`src/rtl/req_resp_responder.sv`:
```
// Responder side of a req/resp handshake: each request is answered 1 or 2 cycles later, with its tag echoed.
// Define RESP_CHECK_EN to compile the embedded latency, occupancy and ordering assertions.
module req_resp_responder #(
  parameter int TAG_W = 4,
  parameter int CNT_W = 8
) (
  input  logic             clk,
  input  logic             rst,
  input  logic             req,
  input  logic [TAG_W-1:0] req_tag,
  input  logic             slow,
  output logic             resp,
  output logic [TAG_W-1:0] resp_tag,
  output logic [1:0]       pending,
  output logic [CNT_W-1:0] resp_cnt
);

  // s1 is due on the next edge, s2 on the one after.
  logic             r_s1_v;
  logic             r_s2_v;
  logic [TAG_W-1:0] r_s1_tag;
  logic [TAG_W-1:0] r_s2_tag;

  logic             w_s1_v_n;
  logic             w_s2_v_n;
  logic [TAG_W-1:0] w_s1_tag_n;

  // A fast request that meets an occupied s2 is demoted into s2 while s2 advances into s1.
  // This keeps at most one response due per cycle.
  always_comb begin
    w_s1_v_n   = r_s2_v | (req & ~slow);
    w_s1_tag_n = r_s2_v ? r_s2_tag : req_tag;
    w_s2_v_n   = req & (slow | r_s2_v);
  end

  // NOTE: state uses non-blocking assignments so every register samples pre-edge values.
  always_ff @(posedge clk or posedge rst) begin
    if (rst) begin
      r_s1_v   <= 1'b0;
      r_s2_v   <= 1'b0;
      r_s1_tag <= '0;
      r_s2_tag <= '0;
      resp     <= 1'b0;
      resp_tag <= '0;
      resp_cnt <= '0;
    end else begin
      r_s1_v   <= w_s1_v_n;
      r_s1_tag <= w_s1_tag_n;
      r_s2_v   <= w_s2_v_n;
      r_s2_tag <= req_tag;
      resp     <= r_s1_v;
      resp_tag <= r_s1_v ? r_s1_tag : '0;
      if (resp && (resp_cnt != {CNT_W{1'b1}})) begin
        resp_cnt <= resp_cnt + CNT_W'(1);
      end
    end
  end

  assign pending = {1'b0, r_s1_v} + {1'b0, r_s2_v};

`ifdef RESP_CHECK_EN
  // Shadow FIFO of outstanding tags, used only to check response ordering.
  logic [TAG_W-1:0] r_chk_q [4];
  logic [2:0]       r_chk_cnt;
  logic [TAG_W-1:0] w_chk_q_n [4];
  logic [2:0]       w_chk_cnt_n;

  always_comb begin
    w_chk_q_n   = r_chk_q;
    w_chk_cnt_n = r_chk_cnt;
    if (resp && (w_chk_cnt_n != 3'd0)) begin
      for (int i = 0; i < 3; i++) begin
        w_chk_q_n[i] = w_chk_q_n[i+1];
      end
      w_chk_cnt_n = w_chk_cnt_n - 3'd1;
    end
    if (req && (w_chk_cnt_n < 3'd4)) begin
      w_chk_q_n[w_chk_cnt_n[1:0]] = req_tag;
      w_chk_cnt_n                 = w_chk_cnt_n + 3'd1;
    end
  end

  always_ff @(posedge clk or posedge rst) begin
    if (rst) begin
      r_chk_cnt <= '0;
      for (int i = 0; i < 4; i++) begin
        r_chk_q[i] <= '0;
      end
    end else begin
      r_chk_cnt <= w_chk_cnt_n;
      r_chk_q   <= w_chk_q_n;
    end
  end

  // resp is registered, so an assertion sees it one edge after the edge that raised it.
  a_latency: assert property (@(posedge clk) disable iff (rst) req |=> ##[1:2] resp)
    else $error("req not answered within 1..2 cycles at %0t", $time);

  a_pending: assert property (@(posedge clk) disable iff (rst) pending != 2'd3)
    else $error("pending reached 3 at %0t", $time);

  a_order: assert property (@(posedge clk) disable iff (rst)
      resp |-> (r_chk_cnt != 3'd0) && (resp_tag == r_chk_q[0]))
    else $error("resp_tag is not the oldest outstanding tag at %0t", $time);
`endif

endmodule

```
`config.mk`:
```
export PLATFORM = asap7
export DESIGN_NAME = req_resp_responder
export DESIGN_NICKNAME = d
export VERILOG_FILES = /design/src/rtl/req_resp_responder.sv
export SDC_FILE = /design/constraint.sdc
export NUM_CORES = 1
export LEC_CHECK = 0
export BUFFER_PORTS_ARGS = -buffer_cell BUFx2_ASAP7_75t_R
export CAP_MARGIN = 20
export CORE_MARGIN = 0.75
export CORE_UTILIZATION = 45
export CORNER = WC
export DETAILED_ROUTE_END_ITERATION = 10
export PLACE_DENSITY = 0.69
export SLEW_MARGIN = 0
export SYNTH_ARGS = -nofsm -noshare
export SYNTH_HDL_FRONTEND = slang
export SYNTH_SLANG_ARGS = --single-unit
```
`constraint.sdc`:
```
# times in ps, capacitances in fF
create_clock -name clk -period 520 [get_ports clk]
set_input_delay 26 -clock clk [delete_from_list [all_inputs] [get_ports clk]]
set_output_delay 26 -clock clk [all_outputs]
set_load 0.5 [all_outputs]
```
# Word level (Yosys, flattened, before mapping)
# Index checks and enable logic that the tools add are counted.
totals:
  regBits: 23
  out_inout_bits: 15
classes:
  addsub: 2
  n_eq_ne: 1
  n_mux: 2
  bitwise_logic: 5
  reduce_logical: 1
op_table:
  columns: ["op", "n"]
  rows:
  - ["8-bit by 1-bit adder with 8-bit output, second input constant", 1]
  - ["4-bit 2-to-1 mux", 2]
  - ["8-bit inequality test, second input constant", 1]
  - ["1-bit by 1-bit adder with 2-bit output", 1]
  - ["1-bit AND", 2]
  - ["1-bit OR", 2]
  - ["1-bit logical AND", 1]
  - ["1-bit inverter", 1]

# Depth between registers and ports, before layout
# Gate-level depths: netlist of the first run.
depth:
  ltp_word: 3
  depth_mapped: 3

# Least setup slack after synthesis of the first run
# No wires, ideal clock.
synth_timing:
  path_kind: "register to register"
  start: "register resp_cnt[1]"
  end: "register resp_cnt[7]"
  setup_time_ps: 38.0
  t_arrival_ps: 283.4
  required_time_ps: 482.0
  path_slack_ps: 198.6
  stages_incl_launch_ff: 4
  synth_period_minus_slack_ps: 321.4
  cell_sequence: "DFFASRHQNx1 -> OR3x2 -> OR4x2 -> NAND2x2"
synth_between:
  elab_chain_len: 2
  elab_cells_between_ends: 3
synth_rtl:
  columns: ["item", "line_no", "rtl"]
  rows:
  - ["start: declaration", "15", "output logic [CNT_W-1:0] resp_cnt"]
  - ["start signal: assignment", "54", "resp_cnt <= resp_cnt + CNT_W'(1);"]
  - ["parallel branches: the longest is 2 deep, another holds 8-bit by 1-bit adder with 8-bit output", null, null]
# Several ways; the timed one is not identified.
# A chain may end at the register's enable or synchronous reset.

# Final worst setup path of the first run
layout_timing:
  start: "register r_s2_v"
  end: "output port pending[0]"
layout_between:
  elab_chain_len: 1
layout_rtl:
  columns: ["item", "line_no", "rtl"]
  rows:
  - ["start: declaration", "20", "logic r_s2_v;"]
  - ["start signal: assignment", "49", "r_s2_v <= w_s2_v_n;"]
  - ["1-bit by 1-bit adder with 2-bit output", "59", "assign pending = {1'b0, r_s1_v} + {1'b0, r_s2_v};"]
  - ["end: declaration", "14", "output logic [1:0] pending,"]
# No other way between the ends.

==> results.py, run 1 <==
metrics = {
    "run_status": {
        "run_status": "finished clean",
    },
    "timing": {
        "setup_viol": 0,
        "worstMarginPinSlew_ps": 151,
        "final_hold_violation_count": 0,
        "setup_total_negative_slack_ps": 0,
        "post-route-worst-setup-slack_ps": 167,
        "worst_slew_margin_rel": 0.528,
        "fmaxAchievable_mhz": 2830,
        "drv_slew": 0,
        "grt_setup_unrepaired": "false",
        "fin_crit_ps": 353,
        "clock_skew_ps": 7.12,
        "final_min_period_over_clock_period": 0.679,
    },
    "floorplan": {
        "die_area_um2": 49.4,
        "die-width_um": 7.03,
        "start_util": 0.463,
        "floorplan.io_pins": 23,
        "die_height_um": 7.03,
        "core_region_area_um2": 29.7,
        "placement_rows": 20,
    },
    "place": {
        "globalplace.congestion": 0.494,
        "dp_cells": 165,
        "place_worst_setup_slack_ps": 188,
        "io_buffers": 22,
        "place.detailed.hpwl_um": 150,
    },
    "logic_synthesis": {
        "syn-cell-area_um2": 13.8,
        "syn_avg_cell_area_um2": 0.168,
        "yosysSeqAreaShare": 0.633,
        "ys_seq_elements": 23,
        "netlist-cell-type-count": 18,
        "syn-instance-count": 82,
        "yosys_warnings": 1,
    },
    "power_and_ir_drop": {
        "cell_leakage_power_nw": 155,
        "ir_drop_mv": 3.54,
        "areal_power_density_over_the_cells_nw_per_um2": 5530,
    },
    "setup_path": {
        "required_time_of_the_critical_path_ps": 494,
        "timing.critical_path.fanout_max": 11,
        "crit_family": "flip-flops",
        "path_depth": 2,
        "ff2ff_setup_slack_ps": 185,
        "rr_startpoint": "resp_cnt[1]",
        "critPathArrivalTime_ps": 327,
        "cp-start-kind": "register",
        "regToRegEndpoint": "resp_cnt[7]",
        "worstPathBufferInverterCount": 1,
        "cpPeakStageDelay_ps": 160,
        "critPathCaptureType": "output pin",
        "worst-setup-path-type": "reg -> out",
        "reg2regPathDepth": 3,
        "slowest_stage": "DFFASRHQNx1_ASAP7_75t_R",
        "worstPathCellList": "XOR2x2 > BUFx2",
    },
    "cts": {
        "clock_tree.buffer_depth": 2,
        "cts_root_buffer": "BUFx2_ASAP7_75t_R",
        "post-cts-setup-buffer-count": 0,
        "tritoncts_clock_tree": "done",
        "htree_levels": 1,
        "tritoncts.num_buffers": 3,
        "tritoncts_num_sinks": 23,
        "insertion_delay_ps": 70,
        "clkTransAtPathRegs_ps": 57,
    },
    "routing": {
        "vias_per_cell": 4.83,
        "vias": 894,
        "first_iter_violations": 46,
        "totalWireLength_um": 203,
        "detail_route.wl_per_cell_um": 1.10,
        "route.detailed.drc": 0,
        "detail_route.first_pass.iterations": 3,
        "antenna_left": 0,
    },
    "global_route": {
        "number_of_global_route_vias_before_repair": 901,
        "globalRouteOverflowTotal": 0,
        "grt_pass1_wl_um": 360,
        "grtUsageTotal": 0.0555,
        "pin_count_of_the_biggest_net_entering_global_routing": 24,
    },
    "final_layout": {
        "area_delta_synth_final_pct": 37.2,
        "most_common_cell_after_layout_fill_and_taps_aside": "BUFx2_ASAP7_75t_R",
        "finalNonFillerCells": 185,
        "commonest_cells_after_routing_fill_and_taps_aside": "BUFx2_ASAP7_75t_R (43), DFFASRHQNx1_ASAP7_75t_R (23), TIEHIx1_ASAP7_75t_R (23), INVx1_ASAP7_75t_R (18), NOR2x1_ASAP7_75t_R (11)",
        "num-nets-final": 154,
        "n_antenna_cell": 0,
        "drive_above_1_share": 0.372,
    },
    "run": {
        "drv_cap": 0,
    },
    "worst_hold_path": {
        "hold_path_class": "in -> async",
    },
}
-- through the flow --
stage	utilization	hold slack, ps	total power (W)	instance area (µm²)
2_1_floorplan	-	7.14	0.0000754	14.7
3_3_place_gp	0.586	34.5	0.0000858	17.4
3_5_place_dp	0.586	35.0	0.0000866	17.4
4_1_cts	0.630	0.354	0.000105	18.7
5_1_grt	0.635	0.807	0.000109	18.9
6_report	0.635	4.18	0.000104	18.9
-- state kept, by name (all words and copies together), names as in the netlist --
register  flops
r_s1_tag      4
r_s1_v        1
r_s2_tag      4
r_s2_v        1
resp          1
resp_cnt      8
resp_tag      4
-- kinds of logic after synthesis --
group | count (synthesis) | synth area share
AOI/OAI and AO/OA | 15 | 0.114
buffers and inverters | 20 | 0.0678
xor gates and xnor gates | 3 | 0.0371
DFF | 23 | 0.633
and+or+nand+nor | 20 | 0.144
other | 1 | 0.00318
-- metal layers --
| metal | routed length (µm) | vias to the layer above | global-route usage |
|---|---|---|---|
| M4 | 16 | 18 | 0.0136 |
| M6 | 0 | 0 | 0 |
| M5 | 10 | 0 | 0.0281 |
| M7 | 0 | - | 0 |
| M2 | 66 | 474 | 0.109 |
| M3 | 109 | 48 | 0.121 |
| M1 | - | 354 | - |
-- cell usage after synthesis --
library cell             count  area [µm²]
DFFASRHQNx1_ASAP7_75t_R     23        8.72
INVx1_ASAP7_75t_R           18       0.787
NOR2x1_ASAP7_75t_R          11       0.962
AO21x1_ASAP7_75t_R           5       0.437
OA21x2_ASAP7_75t_R           4       0.408
AOI21x1_ASAP7_75t_R          3       0.350
OR4x1_ASAP7_75t_R            3       0.306
BUFx2_ASAP7_75t_R            2       0.146
OA211x2_ASAP7_75t_R          2       0.233
OR3x2_ASAP7_75t_R            2       0.204
XNOR2x1_ASAP7_75t_R          2       0.350
AOI22x1_ASAP7_75t_R          1       0.146
NAND2x2_ASAP7_75t_R          1       0.146
NOR3x1_ASAP7_75t_R           1       0.160
OR3x1_ASAP7_75t_R            1      0.0875
OR4x2_ASAP7_75t_R            1       0.117
TIEHIx1_ASAP7_75t_R          1      0.0437
XOR2x2_ASAP7_75t_R           1       0.160
-- worst min-delay path: cells and delay by family --
| kind | cells | cell delay (ps) |
|---|---|---|
| buffers and inverters | 3 | 106 |
-- worst max-delay path by stage --
stage / startpoint / end / slack [ps]
after global routing: r_s2_v / pending[0] / 152
after detailed placement: resp_cnt[1] / resp_cnt[7] / 188
after CTS: r_s2_v / pending[0] / 164
final: r_s2_v / pending[0] / 167
after floorplan: resp_cnt[1] / resp_cnt[7] / 199
after global placement: resp_cnt[1] / resp_cnt[7] / 193
-- cell type report --
class / count / area, µm²
Inverter: 18 / 0.787
Fill cell: 167 / 10.9
Clock buffer: 4 / 0.292
Multi-Input combinational cell: 38 / 4.07
Timing Repair Buffer: 39 / 2.84
Tie cell: 23 / 1.01
Sequential cell: 23 / 8.72
Tap cell: 40 / 1.17
-- where the power goes --
part	switching, W	leakage [nW]	total (W)	internal (W)
Sequential	0.0000106	54.3	0.0000549	0.0000443
Combinational	0.0000141	96.8	0.0000321	0.0000179
Clock	0.0000113	3.77	0.0000174	0.00000611
-- timing repair --
action	4_1_cts	5_1_grt
resized for setup	0	0
hold endpoints to repair	10	2
hold buffers	14	2
Power figures use the tool's default switching activity.
==> run 2, diff against run 1 <==
Settings changed: PLACE_DENSITY 0.69 to 0.72.
Clock period 520 ps to 305 ps, I/O delays scaled along.
==> run 2 against run 1 <==
Routed wire length grew 26%. First-iteration DRC count shrank 59%. Setup slack lost 160 ps. Combinational power grew to 2.8 times the previous value. Critical path depth grew 1. Clock skew shrank 0.47 ps. Total power grew 100%. Sequential share of layout area shrank 4.8 points. Die area is the same. Final area grew 12%. Global-route usage grew 1.3 points. Final cell count grew 12%.
==> results.py, run 2 (synthesis results as in run 1) <==
metrics = {
    "setup_path": {
        "critPathArrivalTime_ps": 288,
        "rr_startpoint": "resp_cnt[3]",
        "timing.critical_path.fanout_max": 3,
        "required_time_of_the_critical_path_ps": 290,
        "ff2ff_setup_slack_ps": 5,
        "reg2regPathDepth": 4,
        "critPathCaptureType": "output pin",
        "cp-start-kind": "register",
        "regToRegEndpoint": "resp_cnt[6]",
        "worst-setup-path-type": "reg -> out",
    },
    "global_route": {
        "grt_pass1_wl_um": 431,
        "pin_count_of_the_biggest_net_entering_global_routing": 14,
        "grtUsageTotal": 0.0683,
        "number_of_global_route_vias_before_repair": 1027,
        "globalRouteOverflowTotal": 0,
    },
    "timing": {
        "drv_slew": 0,
        "fin_crit_ps": 303,
        "setup_viol": 0,
        "clock_skew_ps": 6.65,
        "fmaxAchievable_mhz": 3300,
        "worst_slew_margin_rel": 0.557,
        "final_min_period_over_clock_period": 0.993,
        "grt_setup_unrepaired": "true",
        "post-route-worst-setup-slack_ps": 2.19,
        "final_hold_violation_count": 0,
        "worstMarginPinSlew_ps": 142,
    },
    "routing": {
        "detail_route.first_pass.iterations": 2,
        "antenna_left": 0,
        "m4_length_um": 16,
        "wl_m2_um": 86,
        "vias_per_cell": 4.85,
        "totalWireLength_um": 256,
        "detail_route.wl_per_cell_um": 1.23,
        "m3RoutedLength_um": 143,
        "first_iter_violations": 19,
        "vias": 1008,
        "route.detailed.drc": 0,
    },
    "power_and_ir_drop": {
        "ir_drop_mv": 7.33,
        "cell_leakage_power_nw": 193,
        "areal_power_density_over_the_cells_nw_per_um2": 10100,
    },
    "cts": {
        "tritoncts_clock_tree": "done",
        "insertion_delay_ps": 72,
        "htree_levels": 1,
        "clock_tree.buffer_depth": 2,
        "clkTransAtPathRegs_ps": 60,
        "cts_root_buffer": "BUFx2_ASAP7_75t_R",
        "tritoncts.num_buffers": 3,
        "tritoncts_num_sinks": 23,
    },
    "floorplan": {
        "floorplan.io_pins": 23,
        "die_height_um": 7.03,
        "start_util": 0.463,
        "placement_rows": 20,
        "die-width_um": 7.03,
        "core_region_area_um2": 29.7,
        "die_area_um2": 49.4,
    },
    "worst_hold_path": {
        "timing.hold.worst_path_depth": 4,
        "hold_path_class": "in -> reg",
        "worstHoldStart": "req_tag[0]",
        "hold_path_end": "r_s2_tag[0]",
    },
    "final_layout": {
        "num-nets-final": 177,
        "area_delta_synth_final_pct": 53.2,
        "commonest_cells_after_routing_fill_and_taps_aside": "BUFx2_ASAP7_75t_R (54), DFFASRHQNx1_ASAP7_75t_R (23), TIEHIx1_ASAP7_75t_R (23), INVx1_ASAP7_75t_R (18), NOR2x1_ASAP7_75t_R (11)",
        "drive_above_1_share": 0.458,
        "largest_register_ff_count": 8,
        "finalNonFillerCells": 208,
        "most_common_cell_after_layout_fill_and_taps_aside": "BUFx2_ASAP7_75t_R",
        "n_antenna_cell": 0,
        "largest_register": "resp_cnt",
    },
    "place": {
        "place.detailed.hpwl_um": 171,
        "io_buffers": 22,
        "globalplace.congestion": 0.482,
        "place_worst_setup_slack_ps": -3.63,
        "dp_cells": 177,
    },
    "run_status": {
        "run_status": "finished clean",
    },
    "run": {
        "drv_cap": 0,
    },
}
## run 2: worst max-delay path by stage
stage | cells past startpoint | slack, ps | from | endpoint
floorplan | 3 | -16 | resp_cnt[1] | resp_cnt[7]
global placement | 3 | -0.2 | resp_cnt[5] | resp_cnt[0]
detailed placement | 3 | -4 | resp_cnt[5] | resp_cnt[0]
CTS | 4 | 1 | resp_cnt[4] | resp_cnt[6]
global route | 3 | -8 | r_s2_v | pending[0]
finish | 3 | 2 | r_s2_v | pending[0]
## run 2: cell type report
class / instances / area (µm²)
Tap cell: 40 / 1.17
Multi-Input combinational cell: 38 / 4.07
Inverter: 18 / 0.787
Tie cell: 23 / 1.01
Clock buffer: 4 / 0.423
Fill cell: 153 / 8.66
Timing Repair Buffer: 62 / 4.91
Sequential cell: 23 / 8.72
## run 2: power breakdown
| part | leakage [nW] | switching (W) | total, W | internal (W) |
|---|---|---|---|---|
| Clock | 7.07 | 0.0000212 | 0.0000399 | 0.0000188 |
| Combinational | 132 | 0.0000398 | 0.0000895 | 0.0000496 |
| Sequential | 54.3 | 0.00000802 | 0.0000836 | 0.0000755 |
## run 2: what timing repair did
action	in CTS	in global routing
cloned	0	0
setup buffers	7	1
gates resized for setup	5	6
pin swaps	0	4
endpoints found under the setup margin	7	5
hold buffers	19	0
hold endpoints to repair	20	0
## run 2: critical path, stage by stage (launching register included)
cell	delay, ps
DFFASRHQNx1_ASAP7_75t_R	105
BUFx6f_ASAP7_75t_R	36
XOR2x2_ASAP7_75t_R	49
BUFx3_ASAP7_75t_R	25
## run 2: per-stage QoR
step                setup TNS, ps   util  hold WS, ps  area, µm²  power, W
floorplan                   -16.4      -        -3.61       14.7  0.000128
global placement           -0.218  0.616         23.9       18.3  0.000157
detailed placement          -11.8  0.616         24.0       18.3  0.000159
CTS                             0  0.702         12.3       20.9  0.000210
global route                -12.5  0.709         10.9       21.1  0.000221
finish                          0  0.709         13.7       21.1  0.000213
## run 2: routing by layer
metal	GRT usage	share of wire	vias up
M1	-	-	399
M2	0.123	0.34	545
M3	0.157	0.56	50
M4	0.0204	0.063	14
M5	0.0316	0.039	0
M6	0	0	0
M7	0	0	-
==> run 3, diff against run 2 <==
Settings changed: CORE_MARGIN 0.75 to 0.5, CTS_BUF_LIST set to BUFx8_ASAP7_75t_R.
==> run 3 against run 2 <==
Sequential cell count is the same. Sequential share of layout area grew 2.4 points. Final area shrank 5.4%. Final cell count shrank 6.3%. Die area shrank 14%. Non-clock buffer count shrank 13. Total power shrank 0.80%. Critical path type is now reg -> reg. Largest cell class unchanged.
==> results.py, run 3 (synthesis results as in run 1) <==
metrics = {
    "final_layout": {
        "finalCoreUtilization": 0.677,
        "n_antenna_cell": 0,
        "postLayoutCellArea_um2": 19.9,
        "largest_register": "resp_cnt",
        "drive_above_1_share": 0.413,
        "commonest_cells_after_routing_fill_and_taps_aside": "BUFx2_ASAP7_75t_R (46), DFFASRHQNx1_ASAP7_75t_R (23), TIEHIx1_ASAP7_75t_R (23), INVx1_ASAP7_75t_R (18), NOR2x1_ASAP7_75t_R (11)",
        "largest_register_ff_count": 8,
        "area_delta_synth_final_pct": 44.9,
        "num-fill-cells": 155,
        "most_common_cell_after_layout_fill_and_taps_aside": "BUFx2_ASAP7_75t_R",
        "num-nets-final": 164,
    },
    "power_and_ir_drop": {
        "total_power_w": 0.000211,
        "clock_power_share": 0.228,
        "comb_power_frac": 0.376,
        "p_switching_w": 0.0000666,
        "areal_power_density_over_the_cells_nw_per_um2": 10600,
        "cell_leakage_power_nw": 175,
        "internal_power_w": 0.000145,
        "ir_drop_mv": 7.25,
        "swShare": 0.315,
        "power_frac_seq": 0.396,
    },
    "timing": {
        "worst_slew_margin_rel": 0.537,
        "setup_viol": 0,
        "drv_slew": 0,
        "fin_crit_ps": 302,
        "worstMarginPinSlew_ps": 148,
        "fmaxAchievable_mhz": 3310,
        "final_hold_violation_count": 0,
        "clock_skew_ps": 2.45,
        "post-route-worst-setup-slack_ps": 3.12,
        "final_min_period_over_clock_period": 0.990,
        "grt_setup_unrepaired": "false",
    },
    "setup_path": {
        "crit_family": "simple AND/OR/NAND/NOR gates",
        "critPathCaptureType": "register",
        "worstPathCellList": "OR3x2 > BUFx3 > OR4x1 > OA21x2",
        "worst-setup-path-type": "reg -> reg",
        "slowest_stage": "DFFASRHQNx1_ASAP7_75t_R",
        "worstPathBufferInverterCount": 1,
        "cp-start-kind": "register",
        "critPathArrivalTime_ps": 362,
        "required_time_of_the_critical_path_ps": 365,
        "cpPeakStageDelay_ps": 103,
        "timing.critical_path.fanout_max": 5,
    },
    "global_route": {
        "pin_count_of_the_biggest_net_entering_global_routing": 24,
        "grt_pass1_wl_um": 356,
        "globalRouteOverflowTotal": 0,
        "number_of_global_route_vias_before_repair": 890,
        "grtUsageTotal": 0.0665,
    },
    "cts": {
        "tritoncts.num_buffers": 3,
        "cts_root_buffer": "BUFx8_ASAP7_75t_R",
        "tritoncts_num_sinks": 23,
        "htree_levels": 1,
        "clock_tree.buffer_depth": 2,
        "insertion_delay_ps": 64,
        "clkTransAtPathRegs_ps": 24,
        "tritoncts_clock_tree": "done",
    },
    "floorplan": {
        "die_height_um": 6.53,
        "floorplan.io_pins": 23,
        "core_region_area_um2": 29.5,
        "placement_rows": 20,
        "die_area_um2": 42.6,
        "start_util": 0.467,
        "die-width_um": 6.53,
    },
    "run": {
        "drv_cap": 0,
    },
    "place": {
        "placed_area_um2": 18.3,
        "io_buffers": 22,
        "place.detailed.hpwl_um": 154,
        "globalplace.congestion": 0.486,
        "place_worst_setup_slack_ps": -4.38,
    },
    "worst_hold_path": {
        "hold_path_class": "in -> reg",
    },
    "routing": {
        "vias": 968,
        "antenna_left": 0,
        "route.detailed.drc": 0,
        "vias_per_cell": 4.96,
        "totalWireLength_um": 206,
        "detail_route.first_pass.iterations": 4,
        "detail_route.wl_per_cell_um": 1.06,
        "first_iter_violations": 20,
    },
    "run_status": {
        "run_status": "finished clean",
    },
}
==> run 3: changes by cell type in the layout (fill, tap and decap cells not counted) <==
cell and change:
BUFx10_ASAP7_75t_R -1, BUFx2_ASAP7_75t_R -8, BUFx3_ASAP7_75t_R -4, INVx2_ASAP7_75t_R +1, BUFx8_ASAP7_75t_R +3, BUFx6f_ASAP7_75t_R -4
==> run 3: through the flow <==
stage / instances / hold WS [ps] / TNS, ps
2_1_floorplan: 104 / -3.61 / -16.4
3_3_place_gp: 177 / 23.7 / -0.0556
3_5_place_dp: 177 / 23.8 / -11.7
4_1_cts: 193 / 4.94 / 0
5_1_grt: 195 / 4.53 / 0
6_report: 195 / 5.02 / 0
==> run 3: timing repair <==
action,in CTS,in global routing
pin swaps,1,1
setup buffers,1,2
hold buffers,11,0
hold endpoints to repair,10,0
gates resized for setup,1,2
setup endpoints to repair,5,3
==> run 3: path summary, 6_finish.rpt <==
check	startpoint	endpoint	slack [ps]	cells past startpoint
worst min register to register	r_s1_tag[3]	resp_tag[3]	72	1
min in group asynchronous	rst	resp_tag[2]	9	3
worst max-delay path	resp_cnt[1]	resp_cnt[6]	3	4
worst max register to register	resp_cnt[1]	resp_cnt[6]	3	4
max in group asynchronous	rst	r_s2_v	261	3
worst min-delay path	req_tag[1]	r_s2_tag[1]	5	3
==> run 3: final cells by class <==
cell class | instances | area (µm²) | area share
clock buffer | 3 | 0.525 | 0.0263
clock inverter | 1 | 0.0583 | 0.00292
inverter | 18 | 0.787 | 0.0395
multi-input combinational | 38 | 4.07 | 0.204
sequential | 23 | 8.72 | 0.437
tap | 40 | 1.17 | 0.0585
tie | 23 | 1.01 | 0.0504
timing repair buffer | 49 | 3.62 | 0.181
==> run 3: metal layers <==
metal  GRT usage  wire length, µm  share of wire  vias to the layer above
M3         0.128              107           0.52                       47
M6             0                0              0                        0
M2         0.142               70           0.34                      530
M7             0                0              0                        -
M4        0.0240               17          0.083                       17
M5        0.0371               10          0.049                        0
M1             -                -              -                      374
==> run 3: power by group through the flow <==
stage | clock network, W | registers, W | logic [W]
after floorplan | 0 | 0.0000919 | 0.0000365
after global placement | 0 | 0.0000858 | 0.0000711
after detailed placement | 0 | 0.0000863 | 0.0000722
after CTS | 0.0000489 | 0.0000837 | 0.0000774
after global routing | 0.0000513 | 0.0000844 | 0.0000831
final | 0.0000483 | 0.0000836 | 0.0000794
==> run 3: tightest hold or removal path, delay by kind of cell <==
family	cells	cell delay, ps
buffers and inverters	3	77
